**src/rtl/alu_mc_pkg.sv**
```systemverilog
// alu_mc_pkg: shared types for the multi-cycle ALU.
//   alu_opcode_t   - operation select; ALU_MUL is always encoded so opcode
//                    values do not move when the multiplier is compiled out.
//   alu_mc_state_t - control states of alu_mc.
//   alu_flags_t    - {zero, negative, carry, overflow}.
package alu_mc_pkg;

  typedef enum logic [3:0] {
    ALU_ADD = 4'd0,
    ALU_SUB = 4'd1,
    ALU_AND = 4'd2,
    ALU_OR  = 4'd3,
    ALU_XOR = 4'd4,
    ALU_SLL = 4'd5,
    ALU_SRL = 4'd6,
    ALU_SRA = 4'd7,
    ALU_MUL = 4'd8
  } alu_opcode_t;

  typedef enum logic [1:0] {
    S_IDLE = 2'd0,
    S_BUSY = 2'd1,
    S_DONE = 2'd2
  } alu_mc_state_t;

  typedef struct packed {
    logic zero;
    logic negative;
    logic carry;
    logic overflow;
  } alu_flags_t;

endpackage

```
**src/rtl/alu_mc_mul_iter.sv**
```systemverilog
// alu_mc_mul_iter: iterative shift-add unsigned multiplier, one partial
// product per cycle, WIDTH cycles from start to done.
//   start      - load operands a/b (ignored while flush is high)
//   flush      - abandon any multiply in progress
//   done_c     - high in the cycle the final step is applied
//   product_c  - full 2*WIDTH product, valid while done_c is high
module alu_mc_mul_iter #(
  parameter int unsigned WIDTH = 8
) (
  input  logic                 clk,
  input  logic                 rst,
  input  logic                 flush,
  input  logic                 start,
  input  logic [WIDTH-1:0]     a,
  input  logic [WIDTH-1:0]     b,
  output logic                 done_c,
  output logic [2*WIDTH-1:0]   product_c
);

  localparam int unsigned PW = 2 * WIDTH;
  localparam int unsigned CW = $clog2(WIDTH + 1);

  logic [PW-1:0]    acc_q, acc_d;
  logic [PW-1:0]    mcand_q, mcand_d;
  logic [WIDTH-1:0] mplier_q, mplier_d;
  logic [CW-1:0]    cnt_q, cnt_d;
  logic             busy_q, busy_d;
  logic [PW-1:0]    step_c;

  // The last step is folded in combinationally so the product is ready
  // exactly WIDTH edges after the load edge.
  assign step_c    = mplier_q[0] ? mcand_q : '0;
  assign product_c = acc_q + step_c;
  assign done_c    = busy_q && (cnt_q == CW'(1));

  // Next-state for the shift-add datapath
  always_comb begin
    acc_d    = acc_q;
    mcand_d  = mcand_q;
    mplier_d = mplier_q;
    cnt_d    = cnt_q;
    busy_d   = busy_q;
    if (flush) begin
      busy_d = 1'b0;
    end else if (start) begin
      acc_d    = '0;
      mcand_d  = PW'(a);
      mplier_d = b;
      cnt_d    = CW'(WIDTH);
      busy_d   = 1'b1;
    end else if (busy_q) begin
      acc_d    = product_c;
      mcand_d  = mcand_q << 1;
      mplier_d = mplier_q >> 1;
      cnt_d    = cnt_q - CW'(1);
      if (done_c) begin
        busy_d = 1'b0;
      end
    end
  end

  // Datapath registers
  always_ff @(posedge clk or posedge rst) begin
    if (rst) begin
      acc_q    <= '0;
      mcand_q  <= '0;
      mplier_q <= '0;
      cnt_q    <= '0;
      busy_q   <= 1'b0;
    end else begin
      acc_q    <= acc_d;
      mcand_q  <= mcand_d;
      mplier_q <= mplier_d;
      cnt_q    <= cnt_d;
      busy_q   <= busy_d;
    end
  end

endmodule

```
**src/rtl/alu_mc.sv**
```systemverilog
// alu_mc: registered multi-cycle ALU with valid/ready on both sides.
//   clk, rst (async, active-high), flush (synchronous abort)
//   in_valid/in_ready, in1, in2, alu_op - operation request
//   out_valid/out_ready, out, flags      - registered result and flags
// Build option: define ALU_MC_MUL_EN to include the iterative multiplier
// (ALU_MUL, WIDTH-cycle latency). Without it ALU_MUL behaves like an
// undefined opcode.
module alu_mc
  import alu_mc_pkg::*;
#(
  parameter int unsigned WIDTH = 8,
  parameter int unsigned SHW   = $clog2(WIDTH)
) (
  input  logic             clk,
  input  logic             rst,
  input  logic             flush,
  input  logic             in_valid,
  output logic             in_ready,
  input  logic [WIDTH-1:0] in1,
  input  logic [WIDTH-1:0] in2,
  input  alu_opcode_t      alu_op,
  output logic             out_valid,
  input  logic             out_ready,
  output logic [WIDTH-1:0] out,
  output alu_flags_t       flags
);

  localparam int unsigned XW = WIDTH + 1;

  alu_mc_state_t    state_q, state_d;
  logic [WIDTH-1:0] out_q, out_d;
  alu_flags_t       flags_q, flags_d;
  logic             out_valid_q, out_valid_d;

  logic             in_fire_c;
  logic [SHW-1:0]   amt_c;
  logic [XW-1:0]    sum_c, diff_c, sll_c, srl_c, sra_c;
  logic [WIDTH-1:0] res_c;
  logic             cy_c, ov_c, def_c;
  alu_flags_t       flg_c;

  // Back-to-back issue: a held result leaving this cycle frees the slot.
  assign in_ready  = !flush && ((state_q == S_IDLE) ||
                                ((state_q == S_DONE) && out_ready));
  assign in_fire_c = in_valid && in_ready;

  // Single-cycle operations; shifts are widened by one bit so the
  // last bit shifted out falls into the extra position.
  always_comb begin
    amt_c  = in2[SHW-1:0];
    sum_c  = {1'b0, in1} + {1'b0, in2};
    diff_c = {1'b0, in1} - {1'b0, in2};
    sll_c  = {1'b0, in1} << amt_c;
    srl_c  = {in1, 1'b0} >> amt_c;
    sra_c  = XW'($signed({in1, 1'b0}) >>> amt_c);
    res_c  = '0;
    cy_c   = 1'b0;
    ov_c   = 1'b0;
    def_c  = 1'b1;
    case (alu_op)
      ALU_ADD: begin
        res_c = sum_c[WIDTH-1:0];
        cy_c  = sum_c[WIDTH];
        ov_c  = (in1[WIDTH-1] == in2[WIDTH-1]) && (sum_c[WIDTH-1] != in1[WIDTH-1]);
      end
      ALU_SUB: begin
        res_c = diff_c[WIDTH-1:0];
        cy_c  = diff_c[WIDTH];
        ov_c  = (in1[WIDTH-1] != in2[WIDTH-1]) && (diff_c[WIDTH-1] != in1[WIDTH-1]);
      end
      ALU_AND: res_c = in1 & in2;
      ALU_OR:  res_c = in1 | in2;
      ALU_XOR: res_c = in1 ^ in2;
      ALU_SLL: begin
        res_c = sll_c[WIDTH-1:0];
        cy_c  = sll_c[WIDTH];
      end
      ALU_SRL: begin
        res_c = srl_c[WIDTH:1];
        cy_c  = srl_c[0];
      end
      ALU_SRA: begin
        res_c = sra_c[WIDTH:1];
        cy_c  = sra_c[0];
      end
      default: def_c = 1'b0;
    endcase
    flg_c.zero     = def_c && (res_c == '0);
    flg_c.negative = res_c[WIDTH-1];
    flg_c.carry    = cy_c;
    flg_c.overflow = ov_c;
  end

`ifdef ALU_MC_MUL_EN
  logic               mul_start_c;
  logic               mul_done_c;
  logic [2*WIDTH-1:0] mul_prod_c;
  logic               mul_hi_c;

  alu_mc_mul_iter #(.WIDTH(WIDTH)) u_mul (
    .clk       (clk),
    .rst       (rst),
    .flush     (flush),
    .start     (mul_start_c),
    .a         (in1),
    .b         (in2),
    .done_c    (mul_done_c),
    .product_c (mul_prod_c)
  );

  assign mul_hi_c = |mul_prod_c[2*WIDTH-1:WIDTH];
`endif

  // Next-state and result capture
  always_comb begin
    state_d     = state_q;
    out_d       = out_q;
    flags_d     = flags_q;
    out_valid_d = out_valid_q;
`ifdef ALU_MC_MUL_EN
    mul_start_c = 1'b0;
`endif
    if (flush) begin
      state_d     = S_IDLE;
      out_valid_d = 1'b0;
    end else begin
      case (state_q)
        S_IDLE, S_DONE: begin
          if ((state_q == S_DONE) && out_ready) begin
            state_d     = S_IDLE;
            out_valid_d = 1'b0;
          end
          if (in_fire_c) begin
`ifdef ALU_MC_MUL_EN
            if (alu_op == ALU_MUL) begin
              state_d     = S_BUSY;
              out_valid_d = 1'b0;
              mul_start_c = 1'b1;
            end else
`endif
            begin
              state_d     = S_DONE;
              out_d       = res_c;
              flags_d     = flg_c;
              out_valid_d = 1'b1;
            end
          end
        end
`ifdef ALU_MC_MUL_EN
        S_BUSY: begin
          if (mul_done_c) begin
            state_d          = S_DONE;
            out_d            = mul_prod_c[WIDTH-1:0];
            flags_d.zero     = (mul_prod_c[WIDTH-1:0] == '0);
            flags_d.negative = mul_prod_c[WIDTH-1];
            flags_d.carry    = mul_hi_c;
            flags_d.overflow = mul_hi_c;
            out_valid_d      = 1'b1;
          end
        end
`endif
        default: state_d = S_IDLE;
      endcase
    end
  end

  // State and output registers
  always_ff @(posedge clk or posedge rst) begin
    if (rst) begin
      state_q     <= S_IDLE;
      out_q       <= '0;
      flags_q     <= '0;
      out_valid_q <= 1'b0;
    end else begin
      state_q     <= state_d;
      out_q       <= out_d;
      flags_q     <= flags_d;
      out_valid_q <= out_valid_d;
    end
  end

  assign out       = out_q;
  assign flags     = flags_q;
  assign out_valid = out_valid_q;

endmodule

```
**config.mk**
```make
export PLATFORM = ihp-sg13g2
export DESIGN_NAME = alu_mc
export DESIGN_NICKNAME = d
export VERILOG_FILES = /design/src/rtl/alu_mc_pkg.sv /design/src/rtl/alu_mc_mul_iter.sv /design/src/rtl/alu_mc.sv
export SDC_FILE = /design/constraint.sdc
export NUM_CORES = 1
export LEC_CHECK = 0
export BUFFER_PORTS_ARGS = -buffer_cell sg13g2_buf_2
export CORE_ASPECT_RATIO = 0.8
export CORE_MARGIN = 22
export CORE_UTILIZATION = 61
export CTS_CLUSTER_DIAMETER = 60
export DETAILED_ROUTE_END_ITERATION = 12
export PLACE_DENSITY = 0.83
export SYNTH_ARGS = -nofsm -noshare
export SYNTH_HDL_FRONTEND = slang
export SYNTH_SLANG_ARGS = --single-unit
```
**constraint.sdc**
```tcl
create_clock -name clk -period 2.15 [get_ports clk]
set_input_delay 0.1075 -clock clk [delete_from_list [all_inputs] [get_ports clk]]
set_output_delay 0.1075 -clock clk [all_outputs]
set_load 0.02 [all_outputs]
```
==> metrics.md, run 1 <==
| Metric | Value |
|---|---|
| Status | `complete, no violations` |
| Min-Delay Path Class | `in -> reg` |
| Area delta synth->final | `7.53%` |
| Num tapcells | `0` |
| Wl on Metal2 | `5380 um` |
| CTS Buffer Depth | `2` |
| Clock root buffer master | `buf_4` |
| DP HPWL | `9430 um` |
| Crit Path Max Fanout | `7` |
| Max Clock Freq | `607 MHz` |
| Cell Area, Synth | `4550 sq um` |
| Final setup TNS | `0 ns` |
| Worst Setup Path Type | `in -> reg` |
| DRC | `0` |
| Core Util, Final | `67.1%` |
| Syn avg cell area | `11.3 sq um` |
| Worst Hold End | `out_valid$_DFFE_PP0P_` |
| Measured slew at the worst slew-check pin | `0.287 ns` |
| CTS H-Tree Depth | `1` |
| Drt total wl | `11,300 um` |
| Post-CTS Hold Buffers | `0` |
| Final hold vios | `0` |
| Filler cells | `389` |
| Layout cell share with drive strength beyond 1 | `9.64%` |
| Worst R2R Start | `out_valid$_DFFE_PP0P_` |
| Initial drt markers | `269` |
| WHS Path Cells | `2` |
| Max_cap viols | `0` |
| GRT overflow | `0` |
| Wire length per cell | `25.4 um` |
| Worst-case clock skew | `0.00145 ns` |
| Main synth FF type | `dfrbpq_1` |
| Max-fanout violation count | `0` |
| Post-CTS setup buffer count | `0` |
| RR Endpoint | `flags[3]$_DFFE_PP0P_` |
| Ports | `39` |
| Reg2reg setup slack | `0.78 ns` |
| Post-CTS sizing | `0` |
| CP delay by family, top | `simple AND/OR/NAND/NOR gates` |
| Number of distinct library cells after synthesis | `31` |
| Min Clock Period, post-route | `1.65 ns` |
| 1st-pass router iterations | `4` |
| Clock-pin slew on the worst setup and hold paths | `0.04 ns` |
| GP Congestion | `0.521` |
| Initial antenna violation count | `0` |
| Clock sink count | `12` |
| Crit-path slowest cell | `a221oi_1` |
| Routed length on Metal3 | `5290 um` |
| Final setup vio count | `0` |
| Rows | `20` |
| Antenna fix cells | `0` |
| Die area | `17,000 sq um` |
| #FFs+latches synth | `12` |
| Post-route antenna net violation count | `0` |
| Syn. warnings | `1` |
| Power per Cell Area | `170 nW/um^2` |
| Largest net degree at the start of global routing | `9` |
| Max-slew headroom | `88.6%` |
| Leak | `173 nW` |
| VDD IR max | `0.00277 V` |
| Core area | `7290 sq um` |
| IO Port Bufs | `38` |
| First-pass GRT wire length | `18,300 um` |
| CTS tree | `built` |
| Detail Route Metal4 WL | `639 um` |
| R2r worst-path depth | `7` |
| Die Width | `141 um` |
| CTS Buf Count | `3` |
| Via/cell ratio | `7.11` |
| Crit-path cells | `buf_2 > buf_1 > inv_1 > a221oi_1 > nor4_1 > or3_1 > a22oi_1 > or4_1 > nand4_1 > mux2_1` |
| Hold Crit Start | `flush` |
| Critical Path RT | `2.21 ns` |
| Post-synth net total | `428` |
| CP peak stage delay | `0.25 ns` |
| CP bufs+invs | `3` |
| Seq/Total Area, Yosys | `12.9%` |
| RSZ-0062 raised after global routing | `false` |
| CP Launch Type | `primary input` |
| Vias in the first global route | `2,943` |
| Total track usage | `9.04%` |
| Cells after synthesis | `403` |
| Die H | `121 um` |
| Critical path arrival | `1.70 ns` |
| Initial Utilization | `62.4%` |
| Via count | `3,170` |
| Max-slew violation count | `0` |
| Worst skew pair latency | `0.17 ns` |
| Crit. End Element | `register` |
| Final critical-path share of the clock period | `76.6%` |
| Final net count | `473` |
[registers in the layout, indices dropped and copies added (netlist names)]
| name | flops |
|---|---|
| flags | 3 |
| out | 8 |
| out_valid | 1 |
[cell families (layout without fill, tap and decap cells)]
kind of cell | after synthesis | count (layout) | synth area share, %
muxes | 28 | 28 | 12.9
buffers and inverters | 65 | 108 | 10.8
xor gates and xnor gates | 11 | 11 | 3.51
and+or+nand+nor | 180 | 180 | 35.5
DFF | 12 | 12 | 12.9
AOI/OAI and AO/OA | 107 | 107 | 24.4
[power by group]
group          switching, W  internal [W]
clock             0.0000432     0.0000513
sequential        0.0000118      0.000343
combinational      0.000225      0.000159
[through the flow]
| step | cells | hold WS (ns) | setup WS (ns) | instance area, sq um | power (W) |
|---|---|---|---|---|---|
| 3_3_place_gp | 443 | 0.231 | 0.390 | 4850 | 0.000724 |
| 3_5_place_dp | 443 | 0.236 | 0.351 | 4850 | 0.000735 |
| 4_1_cts | 446 | 0.0539 | 0.538 | 4900 | 0.000829 |
| 2_1_floorplan | 403 | 0.163 | 0.716 | 4550 | 0.000629 |
| 5_1_grt | 446 | 0.0520 | 0.337 | 4900 | 0.000874 |
| 6_report | 446 | 0.0576 | 0.503 | 4900 | 0.000833 |
[synthesized netlist by cell type (all sizes together), types with 11 or more instances]
master | count | area [sq um]
nor2 | 26 | 189
dfrbpq | 12 | 588
nand4 | 14 | 152
buf | 43 | 372
inv | 22 | 120
o21ai | 33 | 299
a21o | 11 | 140
nor3 | 15 | 136
a21oi | 32 | 290
mux2 | 24 | 435
nand2b | 20 | 181
nor2b | 14 | 134
nand2 | 41 | 298
nand3 | 12 | 109
a221oi | 12 | 174
a22oi | 19 | 206
[area by class of cell]
class / count / area [sq um] / share of cell area, %
multi-input combinational: 326 / 3470 / 70.9
timing repair buffer: 83 / 671 / 13.7
sequential: 12 / 588 / 12.0
inverter: 22 / 120 / 2.45
clock buffer: 3 / 43.5 / 0.890
[worst reg2reg max path: stages (launching register included)]
cell and delay, ns:
dfrbpq_1 0.20, a21oi_1 0.10, nand2_1 0.17, nor4_1 0.24, nand2_1 0.09, nor4_1 0.20
nand4_1 0.14, o21ai_1 0.10
[worst max path at each step]
stage | depth (start not counted) | end | slack [ns] | from
finish | 10 | out[7]$_DFFE_PP0P_ | 0.50 | in1[1]
global route | 10 | flags[3]$_DFFE_PP0P_ | 0.34 | in1[1]
CTS | 10 | out[7]$_DFFE_PP0P_ | 0.54 | in1[1]
detailed placement | 10 | out[7]$_DFFE_PP0P_ | 0.35 | in1[1]
global placement | 10 | out[7]$_DFFE_PP0P_ | 0.39 | in1[1]
floorplan | 9 | flags[3]$_DFFE_PP0P_ | 0.72 | in2[1]
[layout by cell type (no fill, tap or decap), drive strengths merged]
cell    instances
buf            86
nand2          41
o21ai          33
a21oi          32
nor2           26
mux2           24
inv            22
nand2b         20
a22oi          19
nor3           15
nand4          14
nor2b          14
nand3          12
a221oi         12
dfrbpq         12
a21o           11
nor4           10
and2           10
xnor2           6
or2             5
xor2            5
nand3b          4
mux4            4
or3             3
and3            3
or4             2
and4            1
[metal layers]
metal   part of all wire [%]  vias up  global-route usage [%]
Metal5                  0.31        -                       0
Metal4                   5.6        7                       0
Metal3                    47      162                    14.3
Metal2                    47     1468                    23.0
Metal1                     -     1533                       -
Power figures use the tool's default switching activity.
==> inputs of run 2 (changes only) <==
--- a/config.mk
+++ b/config.mk
@@ -8,10 +8,10 @@
 export BUFFER_PORTS_ARGS = -buffer_cell sg13g2_buf_2
 export CORE_ASPECT_RATIO = 0.8
 export CORE_MARGIN = 22
-export CORE_UTILIZATION = 61
+export CORE_UTILIZATION = 55
 export CTS_CLUSTER_DIAMETER = 60
 export DETAILED_ROUTE_END_ITERATION = 12
-export PLACE_DENSITY = 0.83
+export PLACE_DENSITY = 0.79
 export SYNTH_ARGS = -nofsm -noshare
 export SYNTH_HDL_FRONTEND = slang
 export SYNTH_SLANG_ARGS = --single-unit
==> constraint.sdc (replaced) <==
create_clock -name clk -period 1.5 [get_ports clk]
set_input_delay 0.075 -clock clk [delete_from_list [all_inputs] [get_ports clk]]
set_output_delay 0.075 -clock clk [all_outputs]
set_load 0.02 [all_outputs]
==> metrics.md, run 2 (synthesis gave the netlist of run 1 again) <==
| Metric | Value |
|---|---|
| Via/cell ratio | `6.62` |
| CTS H-Tree Depth | `1` |
| DRC | `0` |
| Wire length per cell | `23.6 um` |
| Power per Cell Area | `227 nW/um^2` |
| Initial antenna violation count | `0` |
| Measured slew at the worst slew-check pin | `0.354 ns` |
| Final setup vio count | `0` |
| Die H | `125 um` |
| DP HPWL | `10,100 um` |
| Final hold vios | `0` |
| Worst skew pair latency | `0.17 ns` |
| Max-slew headroom | `85.9%` |
| Crit. End Element | `register` |
| Non-Filler Instances | `515` |
| Layout cell share with drive strength beyond 1 | `13.4%` |
| Clock root buffer master | `buf_4` |
| Initial drt markers | `252` |
| Max_cap viols | `0` |
| Area delta synth->final | `23.4%` |
| Min-Delay Path Class | `in -> reg` |
| WHS Path Cells | `2` |
| Num tapcells | `0` |
| Worst Setup Path Type | `in -> reg` |
| Ports | `39` |
| Worst-case clock skew | `0.00176 ns` |
| Core area | `8040 sq um` |
| Worst Setup Slack, final | `0.0883 ns` |
| Vias in the first global route | `3,227` |
| Leak | `181 nW` |
| Clock-pin slew on the worst setup and hold paths | `0.04 ns` |
| Largest net degree at the start of global routing | `9` |
| CTS tree | `built` |
| Rows | `21` |
| Sequential Area | `588 sq um` |
| Die Width | `146 um` |
| Core Util, Final | `69.9%` |
| First-pass GRT wire length | `19,200 um` |
| GRT overflow | `0` |
| Total track usage | `8.73%` |
| Clock sink count | `12` |
| Crit Path Max Fanout | `8` |
| Max-slew violation count | `0` |
| Critical path arrival | `1.45 ns` |
| Post-route antenna net violation count | `0` |
| CTS Buf Count | `3` |
| Final net count | `542` |
| Post-Place Setup Slack | `-0.147 ns` |
| Via count | `3,407` |
| Critical Path RT | `1.54 ns` |
| Max FFs per register | `8` |
| CP Launch Type | `primary input` |
| Final critical-path share of the clock period | `94.1%` |
| Initial Utilization | `56.6%` |
| Area occupied by multi-input gates | `3530 sq um` |
| GP Congestion | `0.572` |
| Leading cell type in the layout, fill and taps excluded | `buf_1` |
| IO Port Bufs | `38` |
| Min Clock Period, post-route | `1.41 ns` |
| CTS Buffer Depth | `2` |
| Max Clock Freq | `708 MHz` |
| Antenna fix cells | `0` |
| Filler cells | `431` |
| R2r worst-path depth | `7` |
| Status | `complete, no violations` |
| Max-fanout violation count | `0` |
| DP Cell Count | `508` |
| Commonest non-fill, non-tap cells in the layout | `buf_1, buf_2, nand2_1` |
| 1st-pass router iterations | `4` |
| Drt total wl | `12,200 um` |
| Reg2reg setup slack | `0.28 ns` |
| VDD IR max | `0.00577 V` |
| Die area | `18,300 sq um` |
| Final setup TNS | `0 ns` |
run 2: what timing repair did:
item / 4_1_cts / 5_1_grt
hold buffers: 0 / 0
setup endpoints to repair: 0 / 2
resized for setup: 0 / 8
setup buffers: 0 / 4
run 2: path summary, 6_finish.rpt:
path | from | to
hold reg to reg | flags[0]$_DFFE_PP0P_ | flags[0]$_DFFE_PP0P_
max in group asynchronous | rst | out[1]$_DFFE_PP0P_
hold / removal | flush | out_valid$_DFFE_PP0P_
setup / recovery | in2[1] | flags[3]$_DFFE_PP0P_
min in group asynchronous | rst | flags[3]$_DFFE_PP0P_
setup reg to reg | out_valid$_DFFE_PP0P_ | flags[3]$_DFFE_PP0P_
run 2: power breakdown:
part           switching (W)  internal, W
Clock              0.0000609    0.0000734
Sequential         0.0000173     0.000492
Combinational       0.000346     0.000287
run 2: per-stage QoR:
step	hold WS (ns)	power [W]	instance area [sq um]
floorplan	0.131	0.000902	4550
global placement	0.201	0.00110	5470
detailed placement	0.208	0.00112	5480
CTS	0.0262	0.00126	5520
global route	0.0266	0.00134	5620
finish	0.0294	0.00128	5620
run 2: layer usage:
layer,vias to the layer above,wire (um),GRT usage (%)
Metal2,1587,5720,20.8
Metal4,6,626,0.103
Metal5,-,18,0
Metal3,136,5800,14.8
Metal1,1678,-,-
run 2: final cells by class:
class / instances / area share, %
flip-flops and latches: 12 / 10.5
repair buffers: 152 / 23.7
clock buffers: 3 / 0.775
multi-input cells: 326 / 62.9
inverters: 22 / 2.13
run 2: worst max-delay path: stages:
cell and delay (ns):
buf_2 0.09, buf_8 0.09, buf_2 0.11, buf_2 0.14, mux4_1 0.17, nand2b_1 0.05
nand3_1 0.08, a22oi_1 0.10, nand3b_1 0.17, nor4_2 0.13, nand4_1 0.14, o21ai_1 0.10
==> inputs of run 3 (changes only) <==
--- a/config.mk
+++ b/config.mk
@@ -5,12 +5,12 @@
 export SDC_FILE = /design/constraint.sdc
 export NUM_CORES = 1
 export LEC_CHECK = 0
-export BUFFER_PORTS_ARGS = -buffer_cell sg13g2_buf_2
+export BUFFER_PORTS_ARGS = -buffer_cell sg13g2_buf_4
 export CORE_ASPECT_RATIO = 0.8
-export CORE_MARGIN = 22
 export CORE_UTILIZATION = 55
 export CTS_CLUSTER_DIAMETER = 60
 export DETAILED_ROUTE_END_ITERATION = 12
+export MAX_ROUTING_LAYER = Metal4
 export PLACE_DENSITY = 0.79
 export SYNTH_ARGS = -nofsm -noshare
 export SYNTH_HDL_FRONTEND = slang
==> metrics.md, run 3 (synthesis gave the netlist of run 1 again) <==
| Metric | Value |
|---|---|
| Status | `complete, no violations` |
| DP Cell Count | `483` |
| DRC | `0` |
| Final hold vios | `0` |
| CTS Buffer Depth | `2` |
| Via/cell ratio | `6.78` |
| Min-Delay Path Class | `in -> reg` |
| CP Launch Type | `primary input` |
| Internal power | `0.000858 W` |
| Detail Route Metal4 WL | `703 um` |
| RR Endpoint | `flags[3]$_DFFE_PP0P_` |
| Initial drt markers | `228` |
| Final setup TNS | `0 ns` |
| WHS Path Cells | `2` |
| Final setup vio count | `0` |
| R2r worst-path depth | `7` |
| CTS H-Tree Depth | `1` |
| Post-CTS setup buffer count | `0` |
| Die area | `15,900 sq um` |
| Num tapcells | `0` |
| Final net count | `513` |
| Filler cells | `430` |
| Max FFs per register | `8` |
| Sw frac | `32.5%` |
| First-pass GRT wire length | `18,500 um` |
| Clock sink count | `12` |
| Antenna fix cells | `0` |
| Worst skew pair latency | `0.17 ns` |
| Die H | `116 um` |
| Clock root buffer master | `buf_4` |
| Commonest non-fill, non-tap cells in the layout | `buf_1, buf_4, nand2_1` |
| Vias in the first global route | `3,146` |
| Die Width | `137 um` |
| Reg2reg setup slack | `0.16 ns` |
| Max-slew violation count | `0` |
| Max-fanout violation count | `0` |
| Ports | `39` |
| Max-slew headroom | `88.2%` |
| Power per Cell Area | `233 nW/um^2` |
| Worst Hold End | `out_valid$_DFFE_PP0P_` |
| Leak | `193 nW` |
| CTS Buf Count | `3` |
| Wire length per cell | `23.7 um` |
| Initial antenna violation count | `0` |
| Total track usage | `13.3%` |
| Clock power frac | `10.6%` |
| Layout cell share with drive strength beyond 1 | `11.7%` |
| Drt total wl | `11,500 um` |
| Rows | `21` |
| Via count | `3,295` |
| GRT overflow | `0` |
| Min Clock Period, post-route | `1.39 ns` |
| Largest net degree at the start of global routing | `9` |
| Leading cell type in the layout, fill and taps excluded | `buf_1` |
| Worst R2R Start | `out_valid$_DFFE_PP0P_` |
| VDD IR max | `0.00429 V` |
| RSZ-0062 raised after global routing | `false` |
| Routed length on Metal3 | `5570 um` |
| Hold Crit Start | `flush` |
| IO Port Bufs | `38` |
| Worst hold slack | `0.0537 ns` |
| DP HPWL | `9620 um` |
| Max_cap viols | `0` |
| Max Clock Freq | `719 MHz` |
| Non-Filler Instances | `486` |
| Post-CTS sizing | `0` |
| Initial Utilization | `56.6%` |
| GP Congestion | `0.627` |
| Crit. End Element | `register` |
| Sequential Area | `588 sq um` |
| Area delta synth->final | `19.9%` |
| Area occupied by multi-input gates | `3470 sq um` |
| Critical Path RT | `1.56 ns` |
| Post-route antenna net violation count | `0` |
| Measured slew at the worst slew-check pin | `0.295 ns` |
| Reg power frac | `40.2%` |
| Final critical-path share of the clock period | `92.8%` |
| Area after DPL | `5410 sq um` |
| Crit Path Max Fanout | `8` |
| Worst-case clock skew | `0.00464 ns` |
| 1st-pass router iterations | `4` |
| Worst Setup Path Type | `in -> reg` |
| CTS tree | `built` |
| Critical path arrival | `1.45 ns` |
| Post-route cell area | `5460 sq um` |
| Combinational group share of total power | `49.2%` |
| Wl on Metal2 | `5260 um` |
| Core area | `8040 sq um` |
| Post-CTS Hold Buffers | `0` |
| P_sw | `0.000413 W` |
| Clock-pin slew on the worst setup and hold paths | `0.04 ns` |
run 3: cell count changes in the layout (fill, tap and decap cells not counted), sizes merged:
cell and change:
buf -29
run 3: metal layers:
metal / GRT usage (%) / vias up / part of all wire [%]
Metal2: 22.0 / 1528 / 46
Metal4: 0.454 / 0 / 6.1
Metal3: 16.7 / 151 / 48
Metal5: - / - / 0
Metal1: - / 1616 / -
run 3: final cells by class:
type	count	area share, %
clock buffer	3	0.798
multi-input combinational	326	63.6
inverter	22	2.19
timing repair buffer	123	22.6
sequential	12	10.8
run 3: per-stage QoR:
stage	power (W)	utilization (%)	setup WS [ns]
finish	0.00127	67.9	0.109
global route	0.00134	67.9	0.00577
CTS	0.00127	67.9	0.138
detailed placement	0.00113	67.3	-0.0402
global placement	0.00112	67.3	-0.0320
floorplan	0.000902	-	0.0837
run 3: worst max-delay path by stage:
stage / start / endpoint / depth (start not counted) / slack (ns)
floorplan: out_valid$_DFFE_PP0P_ / flags[3]$_DFFE_PP0P_ / 8 / 0.08
global placement: in2[0] / flags[3]$_DFFE_PP0P_ / 10 / -0.03
detailed placement: in2[0] / out[7]$_DFFE_PP0P_ / 9 / -0.04
CTS: out_valid$_DFFE_PP0P_ / flags[3]$_DFFE_PP0P_ / 7 / 0.14
global route: in2[0] / flags[3]$_DFFE_PP0P_ / 10 / 0.006
finish: in2[0] / out[7]$_DFFE_PP0P_ / 9 / 0.11
run 3: power groups by stage:
stage                     sequential, W  clock [W]  combinational, W
after detailed placement       0.000517          0          0.000613
after CTS                      0.000512   0.000138          0.000616
after floorplan                0.000538          0          0.000364
final                          0.000511   0.000134          0.000626
after global routing           0.000516   0.000148          0.000675
after global placement         0.000515          0          0.000600
run 3: critical path, cell delays in order:
cell      delay, ns
buf_4          0.08
nor2b_2        0.09
a221oi_1       0.26
nor4_1         0.12
or3_1          0.23
a22oi_1        0.17
or4_1          0.13
nand4_1        0.15
mux2_1         0.14
